`src/rtl/button_press_unit_pkg.sv`:
```
// Shared definitions for the button press unit: debounce FSM encoding and
// synchronizer depth.
package button_press_unit_pkg;

  localparam int SYNC_STAGES = 2;

  typedef enum logic [1:0] {
    ST_IDLE       = 2'd0,
    ST_DB_PRESS   = 2'd1,
    ST_PRESSED    = 2'd2,
    ST_DB_RELEASE = 2'd3
  } btn_state_e;

endpackage

```
`src/rtl/button_press_unit_channel.sv`:
```
// One button channel: synchronizer, debounce FSM with stability counter,
// registered single-cycle press pulse and registered held level.
module button_channel
  import button_press_unit_pkg::*;
#(
  parameter int unsigned DEBOUNCE_CYCLES = 16
) (
  input  logic clk,
  input  logic rst,
  input  logic btn_in,
  output logic press_pulse,
  output logic held
);

  localparam int CW = $clog2(DEBOUNCE_CYCLES) + 1;
  localparam logic [CW-1:0] CNT_LAST = CW'(DEBOUNCE_CYCLES - 1);

  logic [SYNC_STAGES-1:0] sync_q, sync_d;
  logic                   sync;
  btn_state_e             state_q, state_d;
  logic [CW-1:0]          cnt_q, cnt_d;
  logic                   pulse_q, pulse_d;
  logic                   held_q, held_d;

  // Bit 0 is the first (metastability-exposed) stage; only the last is used.
  assign sync_d = {sync_q[SYNC_STAGES-2:0], btn_in};
  assign sync   = sync_q[SYNC_STAGES-1];

  always_comb begin
    state_d = state_q;
    cnt_d   = cnt_q;
    pulse_d = 1'b0;
    case (state_q)
      ST_IDLE: begin
        if (sync) begin
          state_d = ST_DB_PRESS;
          cnt_d   = '0;
        end
      end
      ST_DB_PRESS: begin
        if (!sync) begin
          state_d = ST_IDLE;
          cnt_d   = '0;
        end else if (cnt_q == CNT_LAST) begin
          state_d = ST_PRESSED;
          cnt_d   = '0;
          pulse_d = 1'b1;
        end else begin
          cnt_d = cnt_q + CW'(1);
        end
      end
      ST_PRESSED: begin
        if (!sync) begin
          state_d = ST_DB_RELEASE;
          cnt_d   = '0;
        end
      end
      ST_DB_RELEASE: begin
        // A bounce back high returns to PRESSED silently: no second pulse.
        if (sync) begin
          state_d = ST_PRESSED;
          cnt_d   = '0;
        end else if (cnt_q == CNT_LAST) begin
          state_d = ST_IDLE;
          cnt_d   = '0;
        end else begin
          cnt_d = cnt_q + CW'(1);
        end
      end
      default: begin
        state_d = ST_IDLE;
        cnt_d   = '0;
      end
    endcase
    held_d = (state_d == ST_PRESSED) || (state_d == ST_DB_RELEASE);
  end

  always_ff @(posedge clk or negedge rst) begin
    if (!rst) begin
      sync_q  <= '0;
      state_q <= ST_IDLE;
      cnt_q   <= '0;
      pulse_q <= 1'b0;
      held_q  <= 1'b0;
    end else begin
      sync_q  <= sync_d;
      state_q <= state_d;
      cnt_q   <= cnt_d;
      pulse_q <= pulse_d;
      held_q  <= held_d;
    end
  end

  assign press_pulse = pulse_q;
  assign held        = held_q;

endmodule

```
`src/rtl/button_press_unit.sv`:
```
// Two debounced button channels feeding the blinker shift inputs; coincident
// presses cancel each other so the shift outputs are never high together.
module button_press_unit
  import button_press_unit_pkg::*;
#(
  parameter int unsigned DEBOUNCE_CYCLES = 16
) (
  input  logic clk,
  input  logic rst,
  input  logic btn_left,
  input  logic btn_right,
  output logic shift_left,
  output logic shift_right,
  output logic left_held,
  output logic right_held
);

  logic left_pulse;
  logic right_pulse;

  button_channel #(.DEBOUNCE_CYCLES(DEBOUNCE_CYCLES)) u_left (
    .clk         (clk),
    .rst         (rst),
    .btn_in      (btn_left),
    .press_pulse (left_pulse),
    .held        (left_held)
  );

  button_channel #(.DEBOUNCE_CYCLES(DEBOUNCE_CYCLES)) u_right (
    .clk         (clk),
    .rst         (rst),
    .btn_in      (btn_right),
    .press_pulse (right_pulse),
    .held        (right_held)
  );

  // Ambiguous simultaneous presses are dropped rather than guessed at.
  assign shift_left  = left_pulse & ~right_pulse;
  assign shift_right = right_pulse & ~left_pulse;

endmodule

```
`config.mk`:
```
export PLATFORM = ihp-sg13g2
export DESIGN_NAME = button_press_unit
export DESIGN_NICKNAME = d
export VERILOG_FILES = /design/src/rtl/button_press_unit_pkg.sv /design/src/rtl/button_press_unit_channel.sv /design/src/rtl/button_press_unit.sv
export SDC_FILE = /design/constraint.sdc
export NUM_CORES = 1
export LEC_CHECK = 0
export ABC_AREA = 1
export BUFFER_PORTS_ARGS = -buffer_cell sg13g2_buf_2
export CAP_MARGIN = 15
export CELL_PAD_IN_SITES_DETAIL_PLACEMENT = 1
export CELL_PAD_IN_SITES_GLOBAL_PLACEMENT = 2
export CORE_MARGIN = 22
export CORE_UTILIZATION = 38
export DETAILED_ROUTE_END_ITERATION = 7
export GPL_TIMING_DRIVEN = 0
export MAX_ROUTING_LAYER = Metal4
export PLACE_DENSITY_LB_ADDON = 0.1
export SYNTH_ARGS = -nofsm -noshare
export SYNTH_HDL_FRONTEND = slang
export SYNTH_HIERARCHICAL = 1
export SYNTH_SLANG_ARGS = --single-unit
```
`constraint.sdc`:
```
create_clock -name clk -period 0.8 [get_ports clk]
set_input_delay 0.08 -clock clk [delete_from_list [all_inputs] [get_ports clk]]
set_output_delay 0.08 -clock clk [all_outputs]
set_load 0.05 [all_outputs]
```
== Word level (Yosys, flattened, before mapping) ==
Cells that the tools add are included.

* Logic and storage cells: 70
* Output and inout bits: 4
* Bits in registers: 22

* Reduce and logical (&&, ||, !) cells: 6
* Multiplexer cells: 32
* Equality and inequality tests: 16
* $add $sub $neg: 2
* Bitwise logic cells: 4

{| class="wikitable"
|+ Operators with widths
! cell !! number
|-
| two-way mux 5 bit || 10
|-
| one-hot mux 5 bit (4 select lines) || 2
|-
| two-way mux 2 bit || 12
|-
| == test 2 bit, second input constant || 8
|-
| one-hot mux 2 bit (4 select lines) || 2
|-
| adder 5 x 1 -> 5 bit, second input constant || 2
|-
| == test 5 x 4 -> 1 bit, second input constant || 2
|-
| two-way mux 1 bit || 6
|-
| == test 2 x 1 -> 1 bit, second input constant || 2
|-
| logical NOT 2 bit || 2
|-
| inequality test 2 x 1 -> 1 bit, second input constant || 2
|-
| inequality test 2 bit, second input constant || 2
|-
| AND reduction 2 bit || 2
|-
| AND 1 bit || 2
|-
| logical OR 1 bit || 2
|-
| inverter 1 bit || 2
|}

== Longest topological paths before layout ==
Gate-level depths: netlist (run 1).

* Depth in word-level cells: 6
* Mapped depth: 5
* Gate-level depth less buffers: 5

== Hierarchy ==
The synthesis (run 1) kept the hierarchy.

{| class="wikitable"
|+ By module, submodules not included
! module !! cells an instance !! area each (sq um) !! times used
|-
| button_channel || 47 || 794.7 || 2
|-
| button_press_unit || 4 || 36.3 || 1
|}

== Worst setup path before layout (run 1) ==
Ideal clock, no wire load.

* Kind: register to register
* From: register u_left.state_q[1]
* To: register u_left.cnt_q[1]
* Library setup time: 117 ps
* Period minus slack after synthesis: 857 ps
* Arrival: 740 ps
* Stages on the path, launching flop included: 6
* Slack: -57 ps
* Path buffers: 0
* Cell sequence: dfrbpq_1 -> xnor2_1 -> nand2_2 -> inv_2 -> nand2_1 -> nand2_1

* Longest elaborated chain between the ends: 3
* Elaborated cells on any way between the ends: 8

{| class="wikitable"
|+ Ends and longest elaborated chain
! what !! RTL line !! text
|-
| start: declaration || button_press_unit_channel.sv:20 || <nowiki>btn_state_e state_q, state_d;</nowiki>
|-
| start signal: assignment || button_press_unit_channel.sv:87 || <nowiki>state_q <= state_d;</nowiki>
|-
| == test 2 bit or logical NOT 2 bit (tied branches) || button_press_unit_channel.sv:33 || <nowiki>case (state_q)</nowiki>
|-
| inequality test 2 bit (no source line) or inequality test 2 x 1 -> 1 bit (tied branches) || n/a ||
|-
| AND reduction 2 bit (no source line) || n/a ||
|-
| end signal: assignment || button_press_unit_channel.sv:88 || <nowiki>cnt_q <= cnt_d;</nowiki>
|-
| end: declaration || button_press_unit_channel.sv:21 || <nowiki>logic [CW-1:0] cnt_q, cnt_d;</nowiki>
|}

Several ways; a longest one is shown, not always the timed one.
A chain may end at the register's enable or synchronous reset.

== Worst setup path after layout (run 1) ==
* From: register u_right.cnt_q[1]
* To: register u_right.state_q[1]

* Longest elaborated chain between the ends: 4
* Elaborated cells on any way between the ends: 6

{| class="wikitable"
|+ Ends and longest elaborated chain
! what !! RTL line
|-
| start: declaration || button_press_unit_channel.sv:21
|-
| start signal: assignment || button_press_unit_channel.sv:88
|-
| == test 5 x 4 -> 1 bit (*) || button_press_unit_channel.sv:44, button_press_unit_channel.sv:63
|-
| two-way mux 2 bit, on equally long branches || button_press_unit_channel.sv:63, button_press_unit_channel.sv:44
|-
| two-way mux 2 bit, on equally long branches || button_press_unit_channel.sv:60, button_press_unit_channel.sv:41
|-
| one-hot mux 2 bit (4 select lines) (*) || button_press_unit_channel.sv:33
|-
| end signal: assignment || button_press_unit_channel.sv:87
|-
| end: declaration || button_press_unit_channel.sv:20
|}

Mark *: on every way between the ends. The rest lies on a longest branch, timed or not.

==> results of run 1 <==
==> sequential cells by signal (all words and copies together), names as in the netlist <==
| name | count |
|---|---|
| u_left/sync_q | 2 |
| u_right/press_pulse | 1 |
| u_right/sync_q | 2 |
| u_right/state_q | 2 |
| u_right/cnt_q | 5 |
| u_left/press_pulse | 1 |
| u_left/state_q | 2 |
| u_left/cnt_q | 5 |
==> cell usage in the layout (no fill, tap or decap), drive strengths merged <==
cell / netlist / final
xnor2: 4 / 4
nor2: 8 / 8
nand2b: 2 / 2
dfrbpq: 20 / 20
nand2: 30 / 30
nor2b: 2 / 2
o21ai: 4 / 4
dlygate4sd3: 0 / 2
nor3: 2 / 2
a21oi: 2 / 2
inv: 14 / 14
nand3: 10 / 10
buf: 0 / 29
==> worst paths after layout <==
| kind | from | to | slack [ns] |
|---|---|---|---|
| worst max-delay path | u_right/cnt_q[1]$_DFFE_PN0P_ | u_right/state_q[1]$_DFF_PN0_ | 0.04 |
| worst min-delay path | rst | u_right/cnt_q[2]$_DFFE_PN0P_ | 0.07 |
| worst max register to register | u_right/cnt_q[1]$_DFFE_PN0P_ | u_right/state_q[1]$_DFF_PN0_ | 0.04 |
| worst min register to register | u_right/sync_q[0]$_DFF_PN0_ | u_right/sync_q[1]$_DFF_PN0_ | 0.20 |
| max in group asynchronous | rst | u_left/sync_q[0]$_DFF_PN0_ | 0.17 |
| min in group clk | u_right/sync_q[0]$_DFF_PN0_ | u_right/sync_q[1]$_DFF_PN0_ | 0.20 |
==> final cells by class <==
type / count / area (µm²)
fillers: 301 / 2250
inverters: 14 / 87.1
multi-input cells: 64 / 599
clock buffers: 7 / 59.9
repair buffers: 24 / 207
flip-flops and latches: 20 / 996
==> what timing repair did <==
action,CTS,global route
endpoints found under the setup margin,2,11
hold buffers,2,0
pin swaps,1,8
gates resized for setup,0,16
endpoints found under the hold margin,2,0
setup buffers,1,11
==> power by group <==
group	internal [mW]	total, mW	switching (mW)
Sequential	1.37	1.38	0.0109
Clock	0.152	0.368	0.215
Combinational	0.0354	0.0876	0.0523
Total	1.56	1.84	0.278
==> metrics by stage <==
step,hold WS [ns],utilization,worst slack (ns),TNS (ns)
2_1_floorplan,0.112,-,0.0477,0
3_3_place_gp,0.172,0.404,0.0389,0
3_5_place_dp,0.172,0.409,-0.0342,-0.266
4_1_cts,0.0660,0.433,-0.00492,-0.00492
5_1_grt,0.0560,0.465,-0.0412,-0.230
6_report,0.0731,0.465,0.0446,0
==> worst max-delay path: cells and delay by family (launching register included) <==
family           cells  cell delay (ns)
AND/OR/NAND/NOR      5             0.45
flip-flops           1             0.21
==> logic make-up after synthesis <==
logic type / Yosys count / share of synthesized area
and+or+nand+nor: 54 / 0.277
DFF: 20 / 0.603
AOI/OAI and AO/OA: 6 / 0.0335
buffers and inverters: 14 / 0.0513
xor gates and xnor gates: 4 / 0.0357
==> layer usage <==
metal	vias to the layer above	share of wire	GRT usage
Metal5	-	0	-
Metal3	2	0.46	0.0559
Metal4	0	0.0053	0
Metal1	382	-	-
Metal2	312	0.53	0.0783
==> impl_metrics.toml, run 1 <==
[drt]
first_pass_iters = 4
drc_errors = 0
wl_per_cell_um = 20.5
wl_metal4_um = 14
wirelength_um = 2650
ant_nets = 0
first_iter_violations = 7
num_vias = 696
dr_wl_metal3_um = 1230
wl_metal2_um = 1410
via_per_inst = 5.40

[power]
p_leak_nw = 136
peakVddDrop_uv = 8210
powerDensity_nw_per_um2 = 943
total_power_mw = 1.84

[logic_synthesis]
synthDistinctLibCells = 14
ys_seq_area_frac = 0.603
yosysMostFrequentCell = "nand2_1"
ys_top_cells_by_count = "nand2_1, dfrbpq_1, inv_1, nand3_1"
syn-num-nets = 102
avgSynthCellArea_um2 = 16.6
synth_top_area_cell = "dfrbpq_1"
ys.flop_type = "dfrbpq_1"
synthCells = 98
synth_top_area_share = 0.603
ys_ff_latch = 20
synth_area_um2 = 1630
yosysWarnings = 5
ys_top_cells_by_area = "dfrbpq_1, nand2_1, nand3_1"

[critical_path]
setup.worst_path.class = "flip-flop to flip-flop"
endpoint_kind = "flip-flop"
cp.arrival_ns = 0.83
worstPathCellList = "nand3_1 > nor2_2 > nand2_2 > nand2_2 > nand2_1"
cp_max_fo = 3
r2r_cells = 5
cp-start-kind = "flip-flop"
critical_path.slowest_cell = "dfrbpq_2"
required_ns = 0.87
cp_slowest_stage_delay_ns = 0.21
crit_top_cell = "nand2_2"

[global_route]
grt_max_degree = 9
grt_pass1_wl_um = 4330
groute.usage.overall = 0.0459
gr-total-overflow = 0
antenna_found_initial = 0
grt_pass1_vias = 754

[layout]
final_nets = 133
synthToLayoutAreaGrowth_pct = 19.9
fin_cells = 129
num_antenna_cells = 0
fin_area_um2 = 1950
drive_above_1_share = 0.326

[floorplan]
die_w_um = 109
die_area_um2 = 12000
core_area_um2 = 4190
taps = 0
io_pins = 8
start_util = 0.388
die_h_um = 109
fp-row-count = 17

[clocking]
cts_buffers = 5
clkTransAtPathRegs_ns = 0.06
tritoncts = "done"
cts_root_buf = "buf_2"
cts_htree_levels = 2
cts_buffer_depth = 2
cts.sinks = 20
clock_latency_ns = 0.19

[timing]
skew_ns = 0.0138
max-slew-margin-rel = 0.907
period_needed_ns = 0.755
fmax_ghz = 1.32
drv_fanout = 0
hold_violations = 0
finalMaxSlewViolations = 0
tightestPinTransition_ns = 0.233
setup_viol = 0
period_share = 0.944
rsz0062_at_grt = "yes"

[placement]
dp_hpwl_um = 1840
placedCellCount = 108
place_area_um2 = 1710
portBuffers = 7
gp_congestion = 0.608

[hold_path]
holdCritPathClass = "primary input to asynchronous set/reset pin"

[run_status]
status = "completed"

[run]
drv_cap = 0
Note: power is estimated with default switching activity, not from simulation.
==> inputs of run 2 (changes only) <==
- BUFFER_PORTS_ARGS: -buffer_cell sg13g2_buf_2 -> -buffer_cell sg13g2_buf_4
- CELL_PAD_IN_SITES_GLOBAL_PLACEMENT: 2 -> 1
- CORE_AREA: not set -> 22 22 85 88
- CORE_MARGIN: 22 -> not set
- CORE_UTILIZATION: 38 -> not set
- DIE_AREA: not set -> 0 0 107 110
==> run 2 against run 1 <==
Net effect:
- worst setup slack improved by 0.022 ns
- critical endpoint is now u_left/cnt_q[0]$_DFFE_PN0P_
- core utilization is 2.3 points higher
- first-iteration DRC count decreased by 57%
- largest cell class unchanged
==> impl_metrics.toml, run 2 (synthesis results as in run 1) <==
[floorplan]
start_util = 0.402
die_h_um = 110
core_area_um2 = 4040
io_pins = 8
die_area_um2 = 11800
taps = 0
die_w_um = 107
fp-row-count = 17

[drt]
wirelength_um = 2610
wl_metal4_um = 2
num_vias = 694
via_per_inst = 5.34
wl_metal2_um = 1390
ant_nets = 0
wl_per_cell_um = 20.1
first_iter_violations = 3
drc_errors = 0
dr_wl_metal3_um = 1220
first_pass_iters = 3

[power]
total_power_mw = 1.84
swShare = 0.152
peakVddDrop_uv = 11300
power_frac_comb = 0.047
p_leak_nw = 127
powerDensity_nw_per_um2 = 935
p_switching_mw = 0.279
intPower_mw = 1.56
p_clk_frac = 0.201
seqPwrFrac = 0.752

[layout]
synthToLayoutAreaGrowth_pct = 21.1
layout_commonest_cell = "nand2_1"
fill_cells = 281
top_regs = "u_left/cnt_q x5, u_right/cnt_q x5"
drive_above_1_share = 0.285
num_antenna_cells = 0
final_cell_mix = "nand2_1, buf_1"
final_nets = 134

[clocking]
cts_root_buf = "buf_2"
cts.sinks = 20
cts_buffer_depth = 2
clock_latency_ns = 0.19
tritoncts = "done"
clkTransAtPathRegs_ns = 0.06
cts_buffers = 5
cts_htree_levels = 2

[timing]
tns_ns = 0
rsz0062_at_grt = "yes"
hold_violations = 0
fmax_ghz = 1.36
skew_ns = 0.00933
period_share = 0.917
tightestPinTransition_ns = 0.237
finalMaxSlewViolations = 0
setup_viol = 0
layout_setup_ws_ns = 0.0661
drv_fanout = 0
max-slew-margin-rel = 0.905
period_needed_ns = 0.734

[run_status]
status = "completed"

[global_route]
gr-total-overflow = 0
grt_max_degree = 9
groute.usage.overall = 0.0463
antenna_found_initial = 0
grt_pass1_vias = 763
grt_pass1_wl_um = 4160

[placement]
portBuffers = 7
gp_congestion = 0.604
dp_hpwl_um = 1890
pre_cts_ws_ns = -0.00817

[critical_path]
cp_max_fo = 5
endpoint_kind = "flip-flop"
cp.arrival_ns = 0.79
cp-start-kind = "flip-flop"
setup.worst_path.class = "flip-flop to flip-flop"
required_ns = 0.86

[run]
drv_cap = 0

[hold_path]
holdCritPathClass = "flip-flop to flip-flop"
run 2: cell count changes in the layout (fill, tap and decap cells not counted), sizes merged:
cell,delta
buf,+1
run 2: final timing paths:
kind                                                  start                            end  slack [ns]  cells past startpoint
worst max-delay path             u_left/sync_q[1]$_DFF_PN0_    u_left/cnt_q[0]$_DFFE_PN0P_        0.07                      4
worst min register to register  u_right/sync_q[0]$_DFF_PN0_    u_right/sync_q[1]$_DFF_PN0_        0.20                      0
max in group asynchronous                               rst  u_right/press_pulse$_DFF_PN0_        0.21                      3
worst max register to register   u_left/sync_q[1]$_DFF_PN0_    u_left/cnt_q[0]$_DFFE_PN0P_        0.07                      4
min in group asynchronous                               rst    u_left/cnt_q[2]$_DFFE_PN0P_        0.28                      2
worst min-delay path            u_right/sync_q[0]$_DFF_PN0_    u_right/sync_q[1]$_DFF_PN0_        0.20                      0
run 2: per-layer routing:
layer / track usage / part of all wire / up-vias
Metal5: - / 0 / -
Metal1: - / - / 380
Metal4: 0 / 0.00077 / 0
Metal2: 0.0780 / 0.53 / 312
Metal3: 0.0576 / 0.46 / 2
run 2: critical path: stages (launching register included):
cell and delay, ns:
dfrbpq_2 0.20, xnor2_1 0.15, nor2b_2 0.13, nand2_1 0.08, o21ai_1 0.05
run 2: layout make-up:
class | instances | area [µm²] | area share
Clock buffer | 7 | 59.9 | 0.0304
Inverter | 14 | 83.5 | 0.0424
Multi-Input combinational cell | 64 | 577 | 0.293
Sequential cell | 20 | 998 | 0.507
Timing Repair Buffer | 25 | 250 | 0.127
run 2: stage by stage:
step / instances / util / cell area (µm²) / hold slack, ns
6_report: 130 / 0.487 / 1970 / 0.204
5_1_grt: 130 / 0.487 / 1970 / 0.213
4_1_cts: 117 / 0.458 / 1850 / 0.205
3_5_place_dp: 108 / 0.434 / 1750 / 0.173
3_3_place_gp: 105 / 0.428 / 1730 / 0.172
2_1_floorplan: 98 / - / 1630 / 0.112
run 2: what timing repair did:
action / CTS / global route
endpoints found under the hold margin: 2 / 0
endpoints found under the setup margin: 2 / 9
hold buffers: 2 / 0
gates resized for setup: 3 / 8
setup buffers: 0 / 13
pin swaps: 2 / 8
run 2: power by group through the flow:
stage	registers (mW)	logic, mW	clock network (mW)
after CTS	1.38	0.0788	0.378
after global placement	1.40	0.0671	0
after floorplan	1.40	0.0399	0
after detailed placement	1.40	0.0723	0
final	1.38	0.0867	0.370
after global routing	1.38	0.0963	0.426
==> inputs of run 3 (changes only) <==
--- a/config.mk
+++ b/config.mk
@@ -17,4 +17,5 @@
 export MAX_ROUTING_LAYER = Metal4
 export PLACE_DENSITY_LB_ADDON = 0.1
+export SKIP_LAST_GASP = 1
 export SYNTH_ARGS = -nofsm -noshare
 export SYNTH_HDL_FRONTEND = slang
==> constraint.sdc (replaced) <==
create_clock -name clk -period 0.8 [get_ports clk]
set_input_delay 0.04 -clock clk [delete_from_list [all_inputs] [get_ports clk]]
set_output_delay 0.04 -clock clk [all_outputs]
set_load 0.05 [all_outputs]
==> run 3 against run 2 <==
Net effect:
- clock skew is 0.0015 ns lower
- sequential cell count unchanged
- combinational power up 2%
- cell count did not move
- first-iteration DRC count fell by 33%
- wire length increased by 1.1%
- via count rose by 1.9%
- sequential power about the same
- sequential share of layout area stayed put
- non-clock buffer count stayed put
- worst hold slack lost 0.00084 ns
- count of clock-buffer cells in the layout stayed put
==> impl_metrics.toml, run 3 (synthesis results as in run 1) <==
[layout]
synthToLayoutAreaGrowth_pct = 21.1
layout_commonest_cell = "nand2_1"
multi_input_area_um2 = 577
top_regs = "u_left/cnt_q x5, u_right/cnt_q x5"
num_antenna_cells = 0
fin_area_um2 = 1970
drive_above_1_share = 0.285
seqCellArea_um2 = 998
final_util = 0.487
final_nets = 134
fill_cells = 281
final_cell_mix = "nand2_1, buf_1"

[timing]
rsz0062_at_grt = "yes"
skew_ns = 0.00787
setup_viol = 0
tns_ns = 0
layout_setup_ws_ns = 0.0566
period_needed_ns = 0.743
finalMaxSlewViolations = 0
hold_violations = 0
tightestPinTransition_ns = 0.241
max-slew-margin-rel = 0.904
period_share = 0.929
drv_fanout = 0
fmax_ghz = 1.35

[power]
p_leak_nw = 127
powerDensity_nw_per_um2 = 935
peakVddDrop_uv = 11300

[critical_path]
crit_family = "simple AND/OR/NAND/NOR gates"
setup.worst_path.class = "flip-flop to flip-flop"
cp_slowest_stage_delay_ns = 0.20
critPathBufInv = 0
cp.arrival_ns = 0.83
worstPathCellList = "xnor2_1 > nor2b_2 > nand3_1 > nand2_1"
endpoint_kind = "flip-flop"
cp_max_fo = 5
critical_path.slowest_cell = "dfrbpq_2"
required_ns = 0.88
cp-start-kind = "flip-flop"

[drt]
wl_per_cell_um = 20.3
via_per_inst = 5.44
drc_errors = 0
num_vias = 707
first_pass_iters = 4
first_iter_violations = 2
ant_nets = 0
wirelength_um = 2640

[hold_path]
holdCritPathClass = "flip-flop to flip-flop"

[placement]
gp_congestion = 0.604
pre_cts_ws_ns = 0.0236
portBuffers = 7
dp_hpwl_um = 1890
place_area_um2 = 1750

[floorplan]
io_pins = 8
taps = 0
core_area_um2 = 4040
die_w_um = 107
die_h_um = 110
fp-row-count = 17
die_area_um2 = 11800
start_util = 0.402

[clocking]
cts_root_buf = "buf_2"
cts_buffers = 5
tritoncts = "done"
cts.sinks = 20
cts_buffer_depth = 2
clock_latency_ns = 0.19
clkTransAtPathRegs_ns = 0.07
cts_htree_levels = 2

[run_status]
status = "completed"

[global_route]
grt_max_degree = 9
grt_pass1_wl_um = 4160
gr-total-overflow = 0
grt_pass1_vias = 763
groute.usage.overall = 0.0463
antenna_found_initial = 0

[run]
drv_cap = 0
## run 3: cell counts in the layout (fill, tap and decap cells not counted)
No cell type changed its count.
## run 3: metrics by stage
stage / power, mW / hold WS, ns / instances
floorplan: 1.44 / 0.0722 / 98
global placement: 1.47 / 0.132 / 105
CTS: 1.84 / 0.205 / 117
finish: 1.84 / 0.204 / 130
global route: 1.91 / 0.213 / 130
detailed placement: 1.47 / 0.133 / 108
## run 3: final cells by class
class / instances / area share
Inverter: 14 / 0.0424
Clock buffer: 7 / 0.0304
Timing Repair Buffer: 25 / 0.127
Multi-Input combinational cell: 64 / 0.293
Sequential cell: 20 / 0.507
## run 3: path summary, 6_finish.rpt
check,endpoint,slack (ns),start,cells after the start
worst max-delay path,u_left/cnt_q[1]$_DFFE_PN0P_,0.06,u_left/sync_q[1]$_DFF_PN0_,4
worst min-delay path,u_right/sync_q[1]$_DFF_PN0_,0.20,u_right/sync_q[0]$_DFF_PN0_,0
worst max register to register,u_left/cnt_q[1]$_DFFE_PN0P_,0.06,u_left/sync_q[1]$_DFF_PN0_,4
worst min register to register,u_right/sync_q[1]$_DFF_PN0_,0.20,u_right/sync_q[0]$_DFF_PN0_,0
max in group asynchronous,u_right/press_pulse$_DFF_PN0_,0.24,rst,3
min in group asynchronous,u_left/cnt_q[2]$_DFFE_PN0P_,0.25,rst,2
## run 3: where the power goes
group          total [mW]  internal (mW)  switching (mW)
sequential           1.39           1.37          0.0116
clock               0.367          0.152           0.215
combinational      0.0882         0.0373          0.0510
total                1.84           1.56           0.277
## run 3: worst register-to-register path, stage delays in order, from the launching register on
cell and delay (ns):
dfrbpq_2 0.20, xnor2_1 0.15, nor2b_2 0.14, nand3_1 0.11, nand2_1 0.04
## run 3: repair_timing
action | CTS | global route
hold buffers | 2 | 0
pin swaps | 2 | 8
hold endpoints to repair | 2 | 0
gates resized for setup | 1 | 10
endpoints found under the setup margin | 2 | 9
setup buffers | 0 | 13
## run 3: metal layers
layer / wire (µm) / track usage / vias to the layer above
Metal1: - / - / 381
Metal2: 1410 / 0.0780 / 322
Metal3: 1230 / 0.0576 / 4
Metal4: 9 / 0 / 0
Metal5: 0 / - / -
